--- src/rtl/gray2bcd_rx.sv ---
// Gray-coded BCD digit receiver with a two-digit up/down position count.
// g is synchronized, decoded, step-checked against the last accepted digit.
module gray2bcd_rx (
  input  logic       clk,
  input  logic       rst_n,
  input  logic [3:0] g,
  input  logic       en,
  output logic [3:0] ones,
  output logic [3:0] tens,
  output logic       valid,
  output logic       up,
  output logic       down,
  output logic       jump_err,
  output logic       range_err
);

  logic [3:0] s1_q, s1_d;
  logic [3:0] s2_q, s2_d;
  logic [3:0] prev_g_q, prev_g_d;
  logic [3:0] ones_q, ones_d;
  logic [3:0] tens_q, tens_d;
  logic       valid_q, valid_d;
  logic       up_q, up_d;
  logic       down_q, down_d;
  logic       jump_q, jump_d;
  logic       range_q, range_d;

  logic [3:0] val;
  logic [3:0] nxt_up;
  logic [3:0] nxt_dn;
  logic       evt;

  // Gray decode of the synchronized digit and the expected +/-1 neighbours.
  always_comb begin
    val[3] = s2_q[3];
    val[2] = val[3] ^ s2_q[2];
    val[1] = val[2] ^ s2_q[1];
    val[0] = val[1] ^ s2_q[0];
    nxt_up = (ones_q == 4'd9) ? 4'd0 : ones_q + 4'd1;
    nxt_dn = (ones_q == 4'd0) ? 4'd9 : ones_q - 4'd1;
    evt    = en && (s2_q != prev_g_q);
  end

  // Next-state: synchronizer shift, event classification and count update.
  always_comb begin
    s1_d     = g;
    s2_d     = s1_q;
    prev_g_d = prev_g_q;
    ones_d   = ones_q;
    tens_d   = tens_q;
    valid_d  = 1'b0;
    up_d     = 1'b0;
    down_d   = 1'b0;
    jump_d   = 1'b0;
    range_d  = 1'b0;
    if (evt) begin
      unique case (1'b1)
        (val > 4'd9): begin
          range_d = 1'b1;
        end
        (val == nxt_up): begin
          up_d     = 1'b1;
          valid_d  = 1'b1;
          ones_d   = val;
          prev_g_d = s2_q;
          if (ones_q == 4'd9)
            tens_d = (tens_q == 4'd9) ? 4'd0 : tens_q + 4'd1;
        end
        (val == nxt_dn): begin
          down_d   = 1'b1;
          valid_d  = 1'b1;
          ones_d   = val;
          prev_g_d = s2_q;
          if (ones_q == 4'd0)
            tens_d = (tens_q == 4'd0) ? 4'd9 : tens_q - 4'd1;
        end
        default: begin
          jump_d   = 1'b1;
          valid_d  = 1'b1;
          ones_d   = val;
          prev_g_d = s2_q;
        end
      endcase
    end
  end

  // All state and registered outputs, cleared asynchronously.
  always_ff @(posedge clk or negedge rst_n) begin
    if (!rst_n) begin
      s1_q     <= 4'd0;
      s2_q     <= 4'd0;
      prev_g_q <= 4'd0;
      ones_q   <= 4'd0;
      tens_q   <= 4'd0;
      valid_q  <= 1'b0;
      up_q     <= 1'b0;
      down_q   <= 1'b0;
      jump_q   <= 1'b0;
      range_q  <= 1'b0;
    end else begin
      s1_q     <= s1_d;
      s2_q     <= s2_d;
      prev_g_q <= prev_g_d;
      ones_q   <= ones_d;
      tens_q   <= tens_d;
      valid_q  <= valid_d;
      up_q     <= up_d;
      down_q   <= down_d;
      jump_q   <= jump_d;
      range_q  <= range_d;
    end
  end

  assign ones      = ones_q;
  assign tens      = tens_q;
  assign valid     = valid_q;
  assign up        = up_q;
  assign down      = down_q;
  assign jump_err  = jump_q;
  assign range_err = range_q;

endmodule

--- config.mk ---
export PLATFORM = asap7
export DESIGN_NAME = gray2bcd_rx
export DESIGN_NICKNAME = d
export VERILOG_FILES = /design/src/rtl/gray2bcd_rx.sv
export SDC_FILE = /design/constraint.sdc
export NUM_CORES = 1
export LEC_CHECK = 0
export ABC_AREA = 1
export BUFFER_PORTS_ARGS = -buffer_cell BUFx2_ASAP7_75t_R
export CORE_ASPECT_RATIO = 0.9
export CORE_MARGIN = 0.75
export CORE_UTILIZATION = 59
export CORNER = TC
export CTS_CLUSTER_SIZE = 12
export DETAILED_ROUTE_END_ITERATION = 12
export PLACE_DENSITY_LB_ADDON = 0.05
export SKIP_LAST_GASP = 1
export SLEW_MARGIN = 20
export SYNTH_ARGS = -nofsm -noshare
export SYNTH_HDL_FRONTEND = slang
export SYNTH_SLANG_ARGS = --single-unit
--- constraint.sdc ---
# times in ps, capacitances in fF
create_clock -name clk -period 492 [get_ports clk]
set_clock_uncertainty 15 [all_clocks]
set_input_delay 73.8 -clock clk [delete_from_list [all_inputs] [get_ports clk]]
set_output_delay 73.8 -clock clk [all_outputs]
set_load 1 [all_outputs]
--- asap7_excerpts/config.mk ---
# Some lines of asap7/config.mk
# The design's config.mk overrides what is set with ?=.
export DONT_USE_CELLS          = *x1p*_ASAP7* *xp*_ASAP7*
export DONT_USE_CELLS          += SDF* ICG*
export IO_PLACER_H             ?= M4
export IO_PLACER_V             ?= M5
export MIN_ROUTING_LAYER       ?= M2
export MIN_CLK_ROUTING_LAYER   ?= M4
export MAX_ROUTING_LAYER       ?= M7
--- asap7_excerpts/tech.lef ---
# Some lines of asap7/lef/asap7_tech_1x_201209.lef
LAYER M1
  TYPE ROUTING ;
  DIRECTION VERTICAL ;
  PITCH 0.036 ;
  WIDTH 0.018 ;
END M1
LAYER M2
  TYPE ROUTING ;
  DIRECTION HORIZONTAL ;
  WIDTH 0.018 ;
  PITCH 0.045 0.036 ;
END M2
LAYER M3
  TYPE ROUTING ;
  DIRECTION VERTICAL ;
  PITCH 0.036 ;
  WIDTH 0.018 ;
END M3
LAYER M4
  TYPE ROUTING ;
  DIRECTION HORIZONTAL ;
  PITCH 0.048 ;
  WIDTH 0.024 ;
END M4
LAYER M5
  TYPE ROUTING ;
  DIRECTION VERTICAL ;
  PITCH 0.048 ;
  WIDTH 0.024 ;
END M5
LAYER M6
  TYPE ROUTING ;
  DIRECTION HORIZONTAL ;
  PITCH 0.064 ;
  WIDTH 0.032 ;
END M6
LAYER M7
  TYPE ROUTING ;
  DIRECTION VERTICAL ;
  PITCH 0.064 ;
  WIDTH 0.032 ;
  TYPE ROUTING ;
  DIRECTION VERTICAL ;
END M7
# Some lines of asap7/lef/asap7sc7p5t_28_R_1x_220121a.lef
SITE asap7sc7p5t
  CLASS CORE ;
  SIZE 0.054 BY 0.270 ;
END asap7sc7p5t
--- asap7_excerpts/setRC.tcl ---
# Some lines of asap7/setRC.tcl
# kohm/um and fF/um, for estimates until the routed wires are extracted.
set_layer_rc -layer M2 -resistance 4.62311E-02 -capacitance 1.84542E-01
set_layer_rc -layer M3 -resistance 3.63251E-02 -capacitance 1.53955E-01
set_layer_rc -layer M4 -resistance 2.03083E-02 -capacitance 1.89434E-01
set_layer_rc -layer M5 -resistance 1.93005E-02 -capacitance 1.71593E-01
set_layer_rc -layer M6 -resistance 1.18619E-02 -capacitance 1.76146E-01
set_layer_rc -layer M7 -resistance 1.25311E-02 -capacitance 1.47030E-01
set_wire_rc -signal -resistance 3.23151E-02 -capacitance 1.73323E-01
set_wire_rc -clock -resistance 5.13971E-02 -capacitance 1.44549E-01
--- asap7_excerpts/cells.lib ---
/* Excerpt of the cell library that the flow read, with its values unchanged. Cells: for some kinds
   of gate, the type with the most instances after synthesis (run 1). Some cells of the worst setup
   path after synthesis (run 1) are included. Some of that path's arcs have their delay table, with
   only the index points near the path's slews and loads. Where several tables fit an arc's edges,
   the slowest sets its delay; tables that set no delay on this path are left out. Further tables
   are examples, with their first few index points only. All files have the units and conditions of
   the first. Everything else is left out. */
/* asap7/lib/NLDM/asap7sc7p5t_AO_RVT_TT_nldm_211120.lib.gz */
library (asap7sc7p5t_AO_RVT_TT_nldm_211120) {
  delay_model : table_lookup;
  capacitive_load_unit (1,ff);
  leakage_power_unit : "1pW";
  time_unit : "1ps";
  voltage_unit : "1V";
  nom_temperature : 25;
  nom_voltage : 0.7;
  operating_conditions (PVT_0P7V_25C) {
    process : 1;
    temperature : 25;
    voltage : 0.7;
  }
  lu_table_template (delay_template_7x7_x1) {
    variable_1 : input_net_transition;
    variable_2 : total_output_net_capacitance;
  }
  cell (AOI21x1_ASAP7_75t_R) {
    area : 0.11664;
    pin (Y) {
      direction : output;
      function : "(!A1 * !B) + (!A2 * !B)";
      timing () {
        related_pin : "A1";
        timing_sense : negative_unate;
        timing_type : combinational;
        cell_fall (delay_template_7x7_x1) {
          index_1 ("20, 40, 80");
          index_2 ("0.72, 1.44, 2.88, 5.76");
          values ( \
            "12.3065, 14.8763, 19.2206, 27.3657", \
            "15.9235, 19.3821, 25.0564, 34.2292", \
            "20.5863, 25.2465, 32.6864, 45.0458" \
          );
        }
      }
    }
    pin (A1) {
      direction : input;
      capacitance : 1.11252;
      rise_capacitance : 1.09883;
      fall_capacitance : 1.11252;
    }
    pin (A2) {
      direction : input;
      capacitance : 0.963289;
      rise_capacitance : 0.963289;
      fall_capacitance : 0.962465;
    }
    pin (B) {
      direction : input;
      capacitance : 1.13437;
      rise_capacitance : 1.13437;
      fall_capacitance : 1.1324;
    }
  }
}
/* asap7/lib/NLDM/asap7sc7p5t_INVBUF_RVT_TT_nldm_220122.lib.gz */
library (asap7sc7p5t_INVBUF_RVT_TT_nldm_211120) {
  lu_table_template (delay_template_7x7_x1) {
    variable_1 : input_net_transition;
    variable_2 : total_output_net_capacitance;
  }
  cell (BUFx6f_ASAP7_75t_R) {
    area : 0.1458;
    pin (Y) {
      direction : output;
      function : "A";
      timing () {
        related_pin : "A";
        timing_sense : positive_unate;
        timing_type : combinational;
        cell_fall (delay_template_7x7_x1) {
          index_1 ("10, 20, 40, 80");
          index_2 ("2.88, 5.76");
          values ( \
            "17.6858, 19.9362", \
            "21.2604, 23.4789", \
            "27.2737, 29.6023", \
            "35.5785, 38.1133" \
          );
        }
      }
    }
    pin (A) {
      direction : input;
      capacitance : 1.20287;
      rise_capacitance : 1.20169;
      fall_capacitance : 1.20287;
    }
  }
  cell (INVx1_ASAP7_75t_R) {
    area : 0.04374;
    leakage_power () {
      value : 51.1588;
    }
    pin (Y) {
      direction : output;
      function : "!A";
    }
    pin (A) {
      direction : input;
      capacitance : 0.619928;
      rise_capacitance : 0.619928;
      fall_capacitance : 0.619647;
    }
  }
}
/* asap7/lib/NLDM/asap7sc7p5t_OA_RVT_TT_nldm_211120.lib.gz */
library (asap7sc7p5t_OA_RVT_TT_nldm_211120) {
  cell (OAI21x1_ASAP7_75t_R) {
    area : 0.11664;
    leakage_power () {
      value : 140.085;
    }
    pin (Y) {
      direction : output;
      function : "(!A1 * !A2) + (!B)";
    }
    pin (A1) {
      direction : input;
      capacitance : 1.1124;
      rise_capacitance : 1.1124;
      fall_capacitance : 1.09705;
    }
    pin (A2) {
      direction : input;
      capacitance : 0.952497;
      rise_capacitance : 0.952497;
      fall_capacitance : 0.952422;
    }
    pin (B) {
      direction : input;
      capacitance : 1.25069;
      rise_capacitance : 1.24855;
      fall_capacitance : 1.25069;
    }
  }
}
/* asap7/lib/NLDM/asap7sc7p5t_SEQ_RVT_TT_nldm_220123.lib */
library (asap7sc7p5t_SEQ_RVT_TT_nldm_220123) {
  power_lut_template (passive_power_template_7x1) {
    variable_1 : input_transition_time;
  }
  cell (DFFASRHQNx1_ASAP7_75t_R) {
    area : 0.37908;
    leakage_power () {
      value : 288.555;
    }
    pin (QN) {
      direction : output;
      function : "IQN";
    }
    pin (CLK) {
      direction : input;
      capacitance : 0.462899;
      rise_capacitance : 0.462899;
      fall_capacitance : 0.461096;
      internal_power () {
        when : "(!D * !RESETN * !SETN * !QN)";
        rise_power (passive_power_template_7x1) {
          index_1 ("5, 10");
          values ( \
            "0.267014, 0.264108" \
          );
        }
      }
    }
    pin (D) {
      direction : input;
      capacitance : 0.561679;
      rise_capacitance : 0.561679;
      fall_capacitance : 0.558755;
    }
    pin (RESETN) {
      direction : input;
      capacitance : 0.73979;
      rise_capacitance : 0.73979;
      fall_capacitance : 0.737324;
    }
    pin (SETN) {
      direction : input;
      capacitance : 1.07945;
      rise_capacitance : 1.07724;
      fall_capacitance : 1.07945;
    }
    ff (IQN,IQNN) {
      clear : "!SETN";
      clocked_on : "CLK";
      next_state : "!D";
      preset : "!RESETN";
    }
  }
}
/* asap7/lib/NLDM/asap7sc7p5t_SIMPLE_RVT_TT_nldm_211120.lib.gz */
library (asap7sc7p5t_SIMPLE_RVT_TT_nldm_211120) {
  lu_table_template (delay_template_7x7_x1) {
    variable_1 : input_net_transition;
    variable_2 : total_output_net_capacitance;
  }
  cell (NAND2x1_ASAP7_75t_R) {
    area : 0.08748;
    leakage_power () {
      value : 91.2355;
    }
    pin (Y) {
      direction : output;
      function : "(!A) + (!B)";
    }
    pin (A) {
      direction : input;
      capacitance : 0.990183;
      rise_capacitance : 0.990183;
      fall_capacitance : 0.953971;
    }
    pin (B) {
      direction : input;
      capacitance : 0.990331;
      rise_capacitance : 0.988843;
      fall_capacitance : 0.990331;
    }
  }
  cell (NOR2x1_ASAP7_75t_R) {
    area : 0.08748;
    leakage_power () {
      value : 82.0628;
    }
    pin (Y) {
      direction : output;
      function : "(!A * !B)";
    }
    pin (A) {
      direction : input;
      capacitance : 1.00136;
      rise_capacitance : 0.963743;
      fall_capacitance : 1.00136;
    }
    pin (B) {
      direction : input;
      capacitance : 1.01718;
      rise_capacitance : 1.01718;
      fall_capacitance : 1.01471;
    }
  }
  cell (NOR2x2_ASAP7_75t_R) {
    area : 0.1458;
    pin (Y) {
      direction : output;
      function : "(!A * !B)";
      timing () {
        related_pin : "B";
        timing_sense : negative_unate;
        timing_type : combinational;
        cell_fall (delay_template_7x7_x1) {
          index_1 ("20, 40, 80");
          index_2 ("2.88, 5.76");
          values ( \
            "14.945, 20.0166", \
            "19.7415, 26.3428", \
            "26.1443, 35.2838" \
          );
        }
      }
    }
    pin (A) {
      direction : input;
      capacitance : 1.93079;
      rise_capacitance : 1.86264;
      fall_capacitance : 1.93079;
    }
    pin (B) {
      direction : input;
      capacitance : 2.05083;
      rise_capacitance : 2.05083;
      fall_capacitance : 2.04352;
    }
  }
  cell (XOR2x2_ASAP7_75t_R) {
    area : 0.16038;
    pin (Y) {
      direction : output;
      function : "(A * !B) + (!A * B)";
      timing () {
        related_pin : "B";
        timing_sense : negative_unate;
        timing_type : combinational;
        when : "A";
        cell_rise (delay_template_7x7_x1) {
          index_1 ("10, 20, 40");
          index_2 ("2.88, 5.76, 11.52");
          values ( \
            "38.0655, 44.5554, 56.4433", \
            "41.5295, 48.0387, 59.902", \
            "47.4716, 53.9766, 65.8144" \
          );
        }
      }
    }
    pin (A) {
      direction : input;
      capacitance : 0.920837;
      rise_capacitance : 0.839147;
      fall_capacitance : 0.920837;
    }
    pin (B) {
      direction : input;
      capacitance : 0.972031;
      rise_capacitance : 0.972031;
      fall_capacitance : 0.964337;
    }
  }
}
==> Use of the excerpt's cells after synthesis (run 1) <==
{ "synth_cells_by_type": {"columns": ["cell", "n", "area_um2"], "rows": [
  ["INVx1", 28, 1.225],
  ["DFFASRHQNx1", 24, 9.098],
  ["NAND2x1", 18, 1.575],
  ["NOR2x1", 18, 1.575],
  ["OAI21x1", 15, 1.750],
  ["XOR2x2", 10, 1.604],
  ["AOI21x1", 10, 1.166],
  ["NOR2x2", 3, 0.437],
  ["BUFx6f", 1, 0.146],
  ["other types (16)", 60, 6.488],
  ["total", 187, 25.063]
]} }

==> Slew, load and delay along the worst setup path after synthesis (run 1) <==
No wires, ideal clock.
{ "synth_launch": {"path_type": "reg2reg", "launch_clk_at_ps": 0.0} }
{ "synth_arcs": {"columns": ["cell", "pins", "edges", "input_slew_ps", "fanout", "output_load_fF", "cell_delay_ps", "t_out_ps"], "rows": [
  ["DFFASRHQNx1", "CLK->QN", "rise->fall", 0.0, 1, 1.20, 54.5, 54.5],
  ["BUFx6f", "A->Y", "fall->fall", 25.6, 7, 5.41, 24.9, 79.4],
  ["XOR2x2", "B->Y", "fall->rise", 11.3, 6, 7.80, 49.2, 128.6],
  ["NAND2x2", "B->Y", "rise->fall", 39.8, 3, 4.07, 19.6, 148.2],
  ["NAND2x2", "A->Y", "fall->rise", 23.2, 2, 2.51, 18.9, 167.2],
  ["XOR2x1", "B->Y", "rise->rise", 21.3, 1, 2.05, 27.9, 195.1],
  ["NOR2x2", "B->Y", "rise->fall", 26.3, 3, 3.60, 17.8, 212.9],
  ["NAND2x2", "A->Y", "fall->rise", 21.1, 10, 10.44, 34.3, 247.2],
  ["AOI21x1", "A1->Y", "rise->fall", 53.3, 1, 1.85, 23.1, 270.3],
  ["NAND2x2", "A->Y", "fall->rise", 26.5, 5, 5.15, 25.7, 296.0],
  ["OAI21x1", "A2->Y", "rise->fall", 32.2, 1, 1.85, 16.9, 313.0],
  ["NAND2x2", "A->Y", "fall->rise", 21.4, 1, 0.56, 14.1, 327.1]
]} }
{ "synth_capture": {"arrival_time_ps": 327.1, "required_time_ps": 455.5, "slack_ps": 128.4} }

==> results.tsv, run 1 <==
stage	metric	value	unit
status	status	finished clean	
logic_synthesis	largest area contributor in the netlist	DFFASRHQNx1	
power_and_ir_drop	leakage	18.54	nW
placed_design	port buffer count	19	
cells_and_area	fill count	206	
floorplan	core area	40.74	um^2
cells_and_area	Total Nets Final	239	
logic_synthesis	top_reg_cell synth	DFFASRHQNx1	
power_and_ir_drop	pwr/cell area	7814	nW/um^2
worst_setup_path	critical path data required time	511	ps
placed_design	hpwl dp	309	um
routing	DRT Wirelength	378	um
cells_and_area	Syn-to-layout area delta	15.24	%
floorplan	die height	7.683	um
power_and_ir_drop	Logic pwr share	0.553	
global_routing	busiest grt layer	M2	
timing	hold_ws	15.95	ps
worst_setup_path	crit path max fanout	10	
worst_setup_path	CP arrival	425	ps
timing	Tmin final	406.3	ps
timing	FMAX	2.461	GHz
power_and_ir_drop	cell-internal power	0.0001254	W
logic_synthesis	share of the synthesized area in the top cell type	0.3630	
logic_synthesis	synth cell count leaders	INVx1, DFFASRHQNx1, NAND2x1, NOR2x1, OAI21x1	
clocking	Clock transition at path regs	41	ps
timing	fin crit share	0.8259	
placed_design	GPL Wtd Cong	0.5582	
logic_synthesis	Mapped Cells	187	
routing	drt first pass iters	2	
power_and_ir_drop	sw power	0.0001002	W
routing	vias per cell	5.771	
power_and_ir_drop	worst vdd ir	2.322	mV
worst_setup_path	crit start category	flip-flop	
routing	antenna-violating nets left	0	
floorplan	num rows	22	
clocking	CTS Buffer Depth	2	
timing	Slew HR	0.6672	
logic_synthesis	ys async rst share	1.000	
timing	RSZ-0062 raised after global routing	no	
logic_synthesis	synthesized cell area	25.06	um^2
power_and_ir_drop	sw frac	0.4441	
timing	Slew @ Worst Pin	106.5	ps
logic_synthesis	Synth area leaders	DFFASRHQNx1, OAI21x1, XOR2x2	
timing	Fin Setup TNS	0	ps
global_routing	M3 layer usage reported by global route	0.1653	
logic_synthesis	register area share after synthesis	0.3630	
worst_setup_path	Setup crit end kind	flip-flop	
routing	drt initial violations	14	
logic_synthesis	post-synthesis cell type count	25	
clocking	Setup Buffers After CTS	0	
power_and_ir_drop	Seq pwr share	0.313	
clocking	number of H-tree levels	1	
routing	total number of vias	1587	
floorplan	Ports	20	
floorplan	Die Area	64.31	um^2
global_routing	GRT Total Usage	0.08306	
routing	M3 wire length	182	um
floorplan	initial core utilization	0.6152	
global_routing	number of global-route vias before repair	1532	
global_routing	M4 usage	0.02249	
cells_and_area	share of layout cells above drive strength 1	0.2900	
clocking	TritonCTS buffer count	3	
power_and_ir_drop	overall power	0.0002257	W
global_routing	largest net degree at the start of global routing	25	
routing	DR DRC count	0	
routing	wl on M2	152	um
cells_and_area	# diodes	0	
clocking	CTS root buffer	BUFx2	
power_and_ir_drop	clock share of power	0.133	
worst_setup_path	crit path kind	reg -> reg	
cells_and_area	Core Util, Final	0.7090	
floorplan	Die W	8.370	um
logic_synthesis	Synth Register Bits	24	
clocking	Clock Latency Late Sink	50	ps
logic_synthesis	synthesized area per cell	0.1340	um^2
clocking	post-CTS sizing	0	
worst_hold_path	Hold Path Class	in -> async	
logic_synthesis	most numerous cell in the Yosys netlist	INVx1	
timing	final setup fails	0	
logic_synthesis	Yosys warnings	1	
timing	final hold vios	0	
global_routing	first-pass GRT wire length	668	um
flow_run	max cap viols	0	
clocking	clock sink total	24	
global_routing	routing usage on M2	0.1980	
clocking	CTS tree	done	
routing	routed length on M4	35	um
routing	WL/cell	1.375	um
timing	Pins Over Slew Limit	0	
global_routing	Congestion Overflow GR	0	
logic make-up after synthesis:
logic type | synth area share
AO/OA/AOI/OAI | 0.1786
XOR/XNOR | 0.1030
buffers and inverters | 0.08261
flip-flops | 0.3630
other | 0.001745
AND/OR/NAND/NOR | 0.2711
final timing paths:
path | start | slack (ps) | to | cells after the start
worst max-delay path | ones[0] | 86 | tens[0] | 10
worst min-delay path | rst_n | 16 | s1_q[3] | 1
worst max register to register | ones[0] | 86 | tens[0] | 10
worst min register to register | s1_q[0] | 30 | s2_q[0] | 1
max in group asynchronous | rst_n | 419 | ones[1] | 1
min in group clk | g[2] | 17 | s1_q[2] | 2
state kept, by name, indices dropped and copies added (netlist names):
| register | count |
|---|---|
| down | 1 |
| jump_err | 1 |
| ones | 3 |
| prev_g_q | 4 |
| range_err | 1 |
| s1_q | 4 |
| s2_q | 4 |
| tens | 4 |
| up | 1 |
| valid | 1 |
cell usage in the layout (no fill, tap or decap), types with 5 or more instances in the layout:
master       instances
NAND3x1              5
AND2x2               5
NAND2x2              7
TIEHIx1             24
DFFASRHQNx1         24
OAI21x1             15
INVx1               28
OA21x2               5
XOR2x2              10
NAND2x1             18
AND3x1               5
AO21x1              12
NOR2x1              18
AOI21x1             10
XNOR2x2              5
BUFx2               26
layout make-up:
class / count / area [um^2] / share of cell area
flip-flops and latches: 24 / 9.098 / 0.3150
repair buffers: 23 / 1.677 / 0.05805
multi-input cells: 123 / 13.85 / 0.4796
well taps: 44 / 1.283 / 0.04442
tie cells: 24 / 1.050 / 0.03635
clock buffers: 4 / 0.3937 / 0.01363
inverters: 33 / 1.531 / 0.05300
power by group through the flow:
stage               registers [W]  logic [W]  clock network, W
global placement        0.0000720   0.000122                 0
global route            0.0000717   0.000132         0.0000318
detailed placement      0.0000725   0.000124                 0
floorplan               0.0000667   0.000114                 0
finish                  0.0000707   0.000125         0.0000301
CTS                     0.0000708   0.000125         0.0000303
per-layer routing:
layer | vias up | share of wire
M1 | 639 | -
M6 | 0 | 0
M7 | - | 0
M5 | 0 | 0.019
M2 | 862 | 0.40
M3 | 72 | 0.48
M4 | 14 | 0.093
worst max-delay path: stages, from the launching register on:
cell and delay, ps:
DFFASRHQNx1 108, NAND2x1 46, NOR2x1 27, OA21x2 30
OAI21x1 17, NOR2x2 20, NAND2x2 36, INVx2 16
OAI21x1 16, NOR2x1 21, XOR2x2 37
metrics by stage:
stage | std cells | setup WS (ps) | area, um^2
after floorplan | 210 | 128.4 | 26.07
after global placement | 267 | 101.6 | 28.20
after detailed placement | 267 | 96.05 | 28.20
after CTS | 271 | 86.00 | 28.59
after global routing | 275 | 72.94 | 28.88
final | 275 | 85.67 | 28.88
timing repair:
action	CTS	global route
setup endpoints to repair	0	0
endpoints found under the hold margin	0	4
hold buffers	0	4
(Power assumes the default switching activity.)
==> inputs of run 2 (changes only) <==
--- a/config.mk
+++ b/config.mk
@@ -9,7 +9,7 @@
 export BUFFER_PORTS_ARGS = -buffer_cell BUFx2_ASAP7_75t_R
 export CORE_ASPECT_RATIO = 0.9
 export CORE_MARGIN = 0.75
-export CORE_UTILIZATION = 59
+export CORE_UTILIZATION = 53
 export CORNER = TC
 export CTS_CLUSTER_SIZE = 12
 export DETAILED_ROUTE_END_ITERATION = 12
==> constraint.sdc (replaced) <==
# times in ps, capacitances in fF
create_clock -name clk -period 360 [get_ports clk]
set_clock_uncertainty 15 [all_clocks]
set_input_delay 54 -clock clk [delete_from_list [all_inputs] [get_ports clk]]
set_output_delay 54 -clock clk [all_outputs]
set_load 1 [all_outputs]
==> run 2 against run 1 <==
Net effect: register-to-register slack worse by 80 ps; combinational power is 58% higher; flip-flop and latch count stayed put; maximum frequency is 15% higher; setup slack worse by 80 ps; first-iteration DRC count is 29% higher; hold slack worse by 3.2 ps; cell count is 11% higher; count of clock-buffer cells in the layout is 1 lower; global-route usage is 0.59 points lower.
==> results.tsv, run 2 (synthesized netlist as in run 1, its figures left out) <==
stage	metric	value	unit
routing	WL/cell	1.344	um
floorplan	die height	8.023	um
timing	Slew @ Worst Pin	104.1	ps
placed_design	GPL Wtd Cong	0.5812	
routing	vias per cell	5.636	
floorplan	Ports	20	
clocking	clock sink total	24	
power_and_ir_drop	overall power	0.0003213	W
timing	final setup margin	5.491	ps
worst_setup_path	Setup crit end kind	flip-flop	
worst_setup_path	R2R Setup Slk	5	ps
worst_setup_path	number of cells on the critical path	11	
flow_run	max cap viols	0	
routing	total number of vias	1719	
cells_and_area	# diodes	0	
global_routing	GRT Total Usage	0.07719	
routing	antenna-violating nets left	0	
clocking	number of H-tree levels	1	
placed_design	Placed Cells	285	
global_routing	Congestion Overflow GR	0	
worst_hold_path	Hold Path Class	in -> async	
timing	RSZ-0062 raised after global routing	yes	
cells_and_area	Syn-to-layout area delta	25.60	%
timing	Slew HR	0.6745	
clocking	TritonCTS buffer count	3	
worst_setup_path	crit path max fanout	5	
placed_design	hpwl dp	335.3	um
routing	DRT Wirelength	410	um
placed_design	dpl ws	0.8574	ps
power_and_ir_drop	leakage	22.13	nW
status	status	finished clean	
cells_and_area	commonest cells after routing, fill and taps aside	BUFx2, INVx1, DFFASRHQNx1, TIEHIx1, BUFx3	
routing	M3 wire length	212	um
floorplan	num rows	23	
timing	final hold vios	0	
routing	routed length on M4	27	um
timing	fin crit share	0.9847	
clocking	CTS tree	done	
placed_design	placed cell areas	29.71	um^2
worst_setup_path	critical path endpoint	tens[2]	
worst_setup_path	Reg2Reg Depth	11	
worst_setup_path	CP peak stage delay	76	ps
global_routing	number of global-route vias before repair	1667	
clocking	Clock Latency Late Sink	48	ps
routing	wl on M2	163	um
worst_setup_path	worst path buffer plus inverter count	1	
worst_setup_path	CP arrival	373	ps
clocking	CTS Buffer Depth	2	
cells_and_area	Design Area, Final	31.48	um^2
floorplan	core area	44.94	um^2
worst_setup_path	FF-to-FF End	tens[2]	
worst_setup_path	critical path data required time	378	ps
floorplan	Die Area	70.19	um^2
routing	drt first pass iters	2	
cells_and_area	Total Nets Final	268	
cells_and_area	Core Util, Final	0.7005	
cells_and_area	Post-Layout Cell Count	305	
timing	FMAX	2.821	GHz
worst_setup_path	delay-heaviest family, CP	simple AND/OR/NAND/NOR gates	
cells_and_area	share of layout cells above drive strength 1	0.3784	
worst_setup_path	Crit-path slowest cell	DFFASRHQNx1	
routing	drt initial violations	18	
global_routing	largest net degree at the start of global routing	25	
clocking	CTS root buffer	BUFx2	
clocking	Clock transition at path regs	39	ps
power_and_ir_drop	pwr/cell area	10210	nW/um^2
cells_and_area	most common cell after layout, fill and taps aside	BUFx2	
global_routing	first-pass GRT wire length	705	um
floorplan	Die W	8.748	um
floorplan	initial core utilization	0.5577	
worst_setup_path	CP Launch Point	s2_q[2]	
power_and_ir_drop	worst vdd ir	3.021	mV
worst_setup_path	Reg2Reg Launch Point	s2_q[2]	
timing	Pins Over Slew Limit	0	
routing	DR DRC count	0	
worst_setup_path	crit path cell chain	XOR2x2 -> BUFx6f -> XOR2x2 -> NOR2x1 -> OAI21x1 -> NOR2x1 -> NAND2x1 -> AOI21x1 -> NAND2x2 -> OAI21x1 -> NAND2x2	
timing	Tmin final	354.5	ps
worst_setup_path	crit path kind	reg -> reg	
placed_design	port buffer count	19	
worst_setup_path	crit start category	flip-flop	
timing	final setup fails	0	
## run 2: changes by cell type in the layout (fill, tap and decap cells not counted)
cell,previous run,this run
BUFx3,0,22
INVx1,28,27
BUFx2,26,31
INVx2,4,5
NAND2x2,7,9
BUFx8,1,0
NAND2x1,18,16
BUFx6f,0,2
## run 2: worst min-delay path by stage
stage                        from       to  slack (ps)  depth (start not counted)
after floorplan             rst_n     down          18                          0
after global placement    s1_q[3]  s2_q[3]          32                          1
after detailed placement  s1_q[0]  s2_q[0]          32                          1
after CTS                    g[0]  s1_q[0]         0.3                          2
after global routing        rst_n  tens[3]          14                          2
final                       rst_n  tens[3]          13                          2
## run 2: routing by layer
layer | vias to the layer above | share of wire | global-route usage
M2 | 947 | 0.40 | 0.1804
M3 | 64 | 0.52 | 0.1596
M1 | 698 | - | -
M5 | 0 | 0.015 | 0.01453
M6 | 0 | 0 | 0
M7 | - | 0 | 0
M4 | 10 | 0.066 | 0.02043
## run 2: stage by stage
step	TNS, ps	hold slack [ps]
floorplan	0	17.84
global placement	0	31.79
detailed placement	0	32.29
CTS	0	0.3206
global route	-12.24	14.32
finish	0	12.78
## run 2: cell type report
cell class,count,area (um^2)
clock buffer,3,0.2187
fill,243,13.46
inverter,33,1.545
multi-input combinational,123,13.97
sequential,24,9.098
tap,46,1.341
tie,24,1.050
timing repair buffer,52,4.257
## run 2: where the power goes
| part | total [W] | switching (W) | internal [W] |
|---|---|---|---|
| registers | 0.0000915 | 0.0000133 | 0.0000783 |
| logic | 0.000198 | 0.000106 | 0.0000929 |
| clock network | 0.0000313 | 0.0000225 | 0.00000876 |
## run 2: repair_timing
action	CTS	global route
endpoints found under the setup margin	1	4
hold buffers	5	4
setup buffers	1	7
resized for setup	0	5
endpoints found under the hold margin	16	4
pin swaps	1	8
==> inputs of run 3 (changes only) <==
--- a/config.mk
+++ b/config.mk
@@ -7,7 +7,6 @@
 export LEC_CHECK = 0
 export ABC_AREA = 1
 export BUFFER_PORTS_ARGS = -buffer_cell BUFx2_ASAP7_75t_R
-export CORE_ASPECT_RATIO = 0.9
 export CORE_MARGIN = 0.75
 export CORE_UTILIZATION = 53
 export CORNER = TC
==> run 3 against run 2 <==
Net effect: clock power up 35%; critical path depth unchanged; largest cell class unchanged; routed wire length up 2.0%; setup slack worse by 0.18 ps; highest routed layer unchanged; global-route usage up 0.39 points; hold slack worse by 0.16 ps.
==> results.tsv, run 3 (synthesized netlist as in run 1, its figures left out) <==
stage	metric	value	unit
floorplan	initial core utilization	0.5414	
clocking	number of H-tree levels	1	
timing	final setup fails	0	
placed_design	placed cell areas	29.66	um^2
clocking	CTS Buffer Depth	2	
worst_setup_path	Reg2Reg Depth	11	
worst_setup_path	crit path kind	reg -> reg	
routing	M3 wire length	221	um
placed_design	GPL Wtd Cong	0.5618	
timing	fin crit share	0.9852	
worst_setup_path	CP peak stage delay	77	ps
timing	Pins Over Slew Limit	0	
power_and_ir_drop	pwr/cell area	10410	nW/um^2
worst_setup_path	crit path cell chain	XOR2x2 -> BUFx3 -> XOR2x2 -> NOR2x1 -> OAI21x1 -> NOR2x1 -> NAND2x2 -> AOI21x1 -> NAND2x2 -> OAI21x1 -> NAND2x2	
cells_and_area	most common cell after layout, fill and taps aside	BUFx2	
global_routing	GRT Total Usage	0.08111	
routing	routed length on M4	22	um
routing	wl on M2	157	um
worst_setup_path	crit path max fanout	5	
timing	final setup margin	5.311	ps
timing	RSZ-0062 raised after global routing	yes	
power_and_ir_drop	leakage	22.56	nW
floorplan	core area	46.29	um^2
placed_design	Placed Cells	287	
clocking	Clock transition at path regs	42	ps
floorplan	Die Area	70.16	um^2
timing	FMAX	2.819	GHz
power_and_ir_drop	overall power	0.0003321	W
global_routing	number of global-route vias before repair	1607	
timing	Tmin final	354.7	ps
status	status	finished clean	
cells_and_area	commonest cells after routing, fill and taps aside	BUFx2, INVx1, DFFASRHQNx1, TIEHIx1, BUFx3	
routing	drt first pass iters	4	
timing	final hold vios	0	
worst_setup_path	Crit-path slowest cell	DFFASRHQNx1	
cells_and_area	share of layout cells above drive strength 1	0.3846	
floorplan	Ports	20	
global_routing	Congestion Overflow GR	0	
clocking	TritonCTS buffer count	3	
worst_setup_path	Setup crit end kind	flip-flop	
global_routing	first-pass GRT wire length	704	um
clocking	CTS root buffer	BUFx2	
clocking	Clock Latency Late Sink	50	ps
cells_and_area	Core Util, Final	0.6894	
cells_and_area	Design Area, Final	31.92	um^2
global_routing	largest net degree at the start of global routing	25	
placed_design	hpwl dp	342.5	um
worst_setup_path	CP most frequent cell	NAND2x2	
routing	total number of vias	1676	
routing	drt initial violations	25	
cells_and_area	# diodes	0	
cells_and_area	Post-Layout Cell Count	310	
floorplan	die height	8.376	um
flow_run	max cap viols	0	
cells_and_area	Syn-to-layout area delta	27.34	%
worst_setup_path	critical path data required time	380	ps
worst_setup_path	crit start category	flip-flop	
routing	antenna-violating nets left	0	
placed_design	port buffer count	19	
worst_setup_path	CP arrival	375	ps
floorplan	num rows	25	
routing	vias per cell	5.406	
timing	Slew @ Worst Pin	106.6	ps
routing	DRT Wirelength	418	um
worst_hold_path	Hold Path Class	in -> async	
routing	DR DRC count	0	
floorplan	Die W	8.376	um
clocking	clock sink total	24	
power_and_ir_drop	worst vdd ir	2.110	mV
timing	Slew HR	0.6668	
clocking	CTS tree	done	
routing	WL/cell	1.348	um
placed_design	dpl ws	5.602	ps
cells_and_area	Total Nets Final	268	
-- run 3: cell count changes in the layout (fill, tap and decap cells not counted) --
cell,previous run,this run
BUFx6f,2,3
BUFx3,22,20
NAND2x1,16,15
BUFx8,0,1
NAND2x2,9,10
BUFx4f,0,1
-- run 3: final timing paths --
path / startpoint / endpoint / slack (ps)
max in group asynchronous: rst_n / up / 291
worst max register to register: s2_q[2] / tens[2] / 5
worst min-delay path: rst_n / tens[2] / 13
min in group clk: g[3] / s1_q[3] / 14
worst min register to register: s1_q[0] / s2_q[0] / 29
worst max-delay path: s2_q[2] / tens[2] / 5
-- run 3: area by class of cell --
type | count | area (um^2)
multi-input cells | 123 | 14.03
clock buffers | 4 | 0.3937
inverters | 33 | 1.545
fillers | 275 | 14.38
tie cells | 24 | 1.050
repair buffers | 52 | 4.345
well taps | 50 | 1.458
flip-flops and latches | 24 | 9.098
-- run 3: where the power goes --
part | switching [W] | internal (W)
logic | 0.000105 | 0.0000930
clock network | 0.0000244 | 0.0000180
registers | 0.0000132 | 0.0000782
total | 0.000143 | 0.000189
-- run 3: worst max-delay path, delay by kind of cell (launching register included) --
| kind | cells | cell delay [ps] |
|---|---|---|
| AO/OA/AOI/OAI | 3 | 46 |
| XOR/XNOR | 2 | 83 |
| buffers and inverters | 1 | 24 |
| flip-flops | 1 | 77 |
| AND/OR/NAND/NOR | 5 | 93 |
-- run 3: through the flow --
step | hold WS [ps] | TNS (ps)
2_1_floorplan | 17.84 | 0
3_3_place_gp | 31.94 | 0
3_5_place_dp | 32.54 | 0
4_1_cts | 13.21 | 0
5_1_grt | 11.34 | -13.23
6_report | 12.62 | 0
-- run 3: per-layer routing --
metal | track usage | share of wire | up-vias
M7 | 0 | 0 | -
M6 | 0 | 0 | 0
M5 | 0.03159 | 0.036 | 0
M4 | 0.01864 | 0.053 | 19
M3 | 0.1690 | 0.53 | 51
M2 | 0.1757 | 0.38 | 908
M1 | - | - | 698
-- run 3: repair_timing --
item	in CTS	in global routing
setup buffers	0	10
gates resized for setup	0	6
hold endpoints to repair	28	0
endpoints found under the setup margin	0	4
hold buffers	9	0
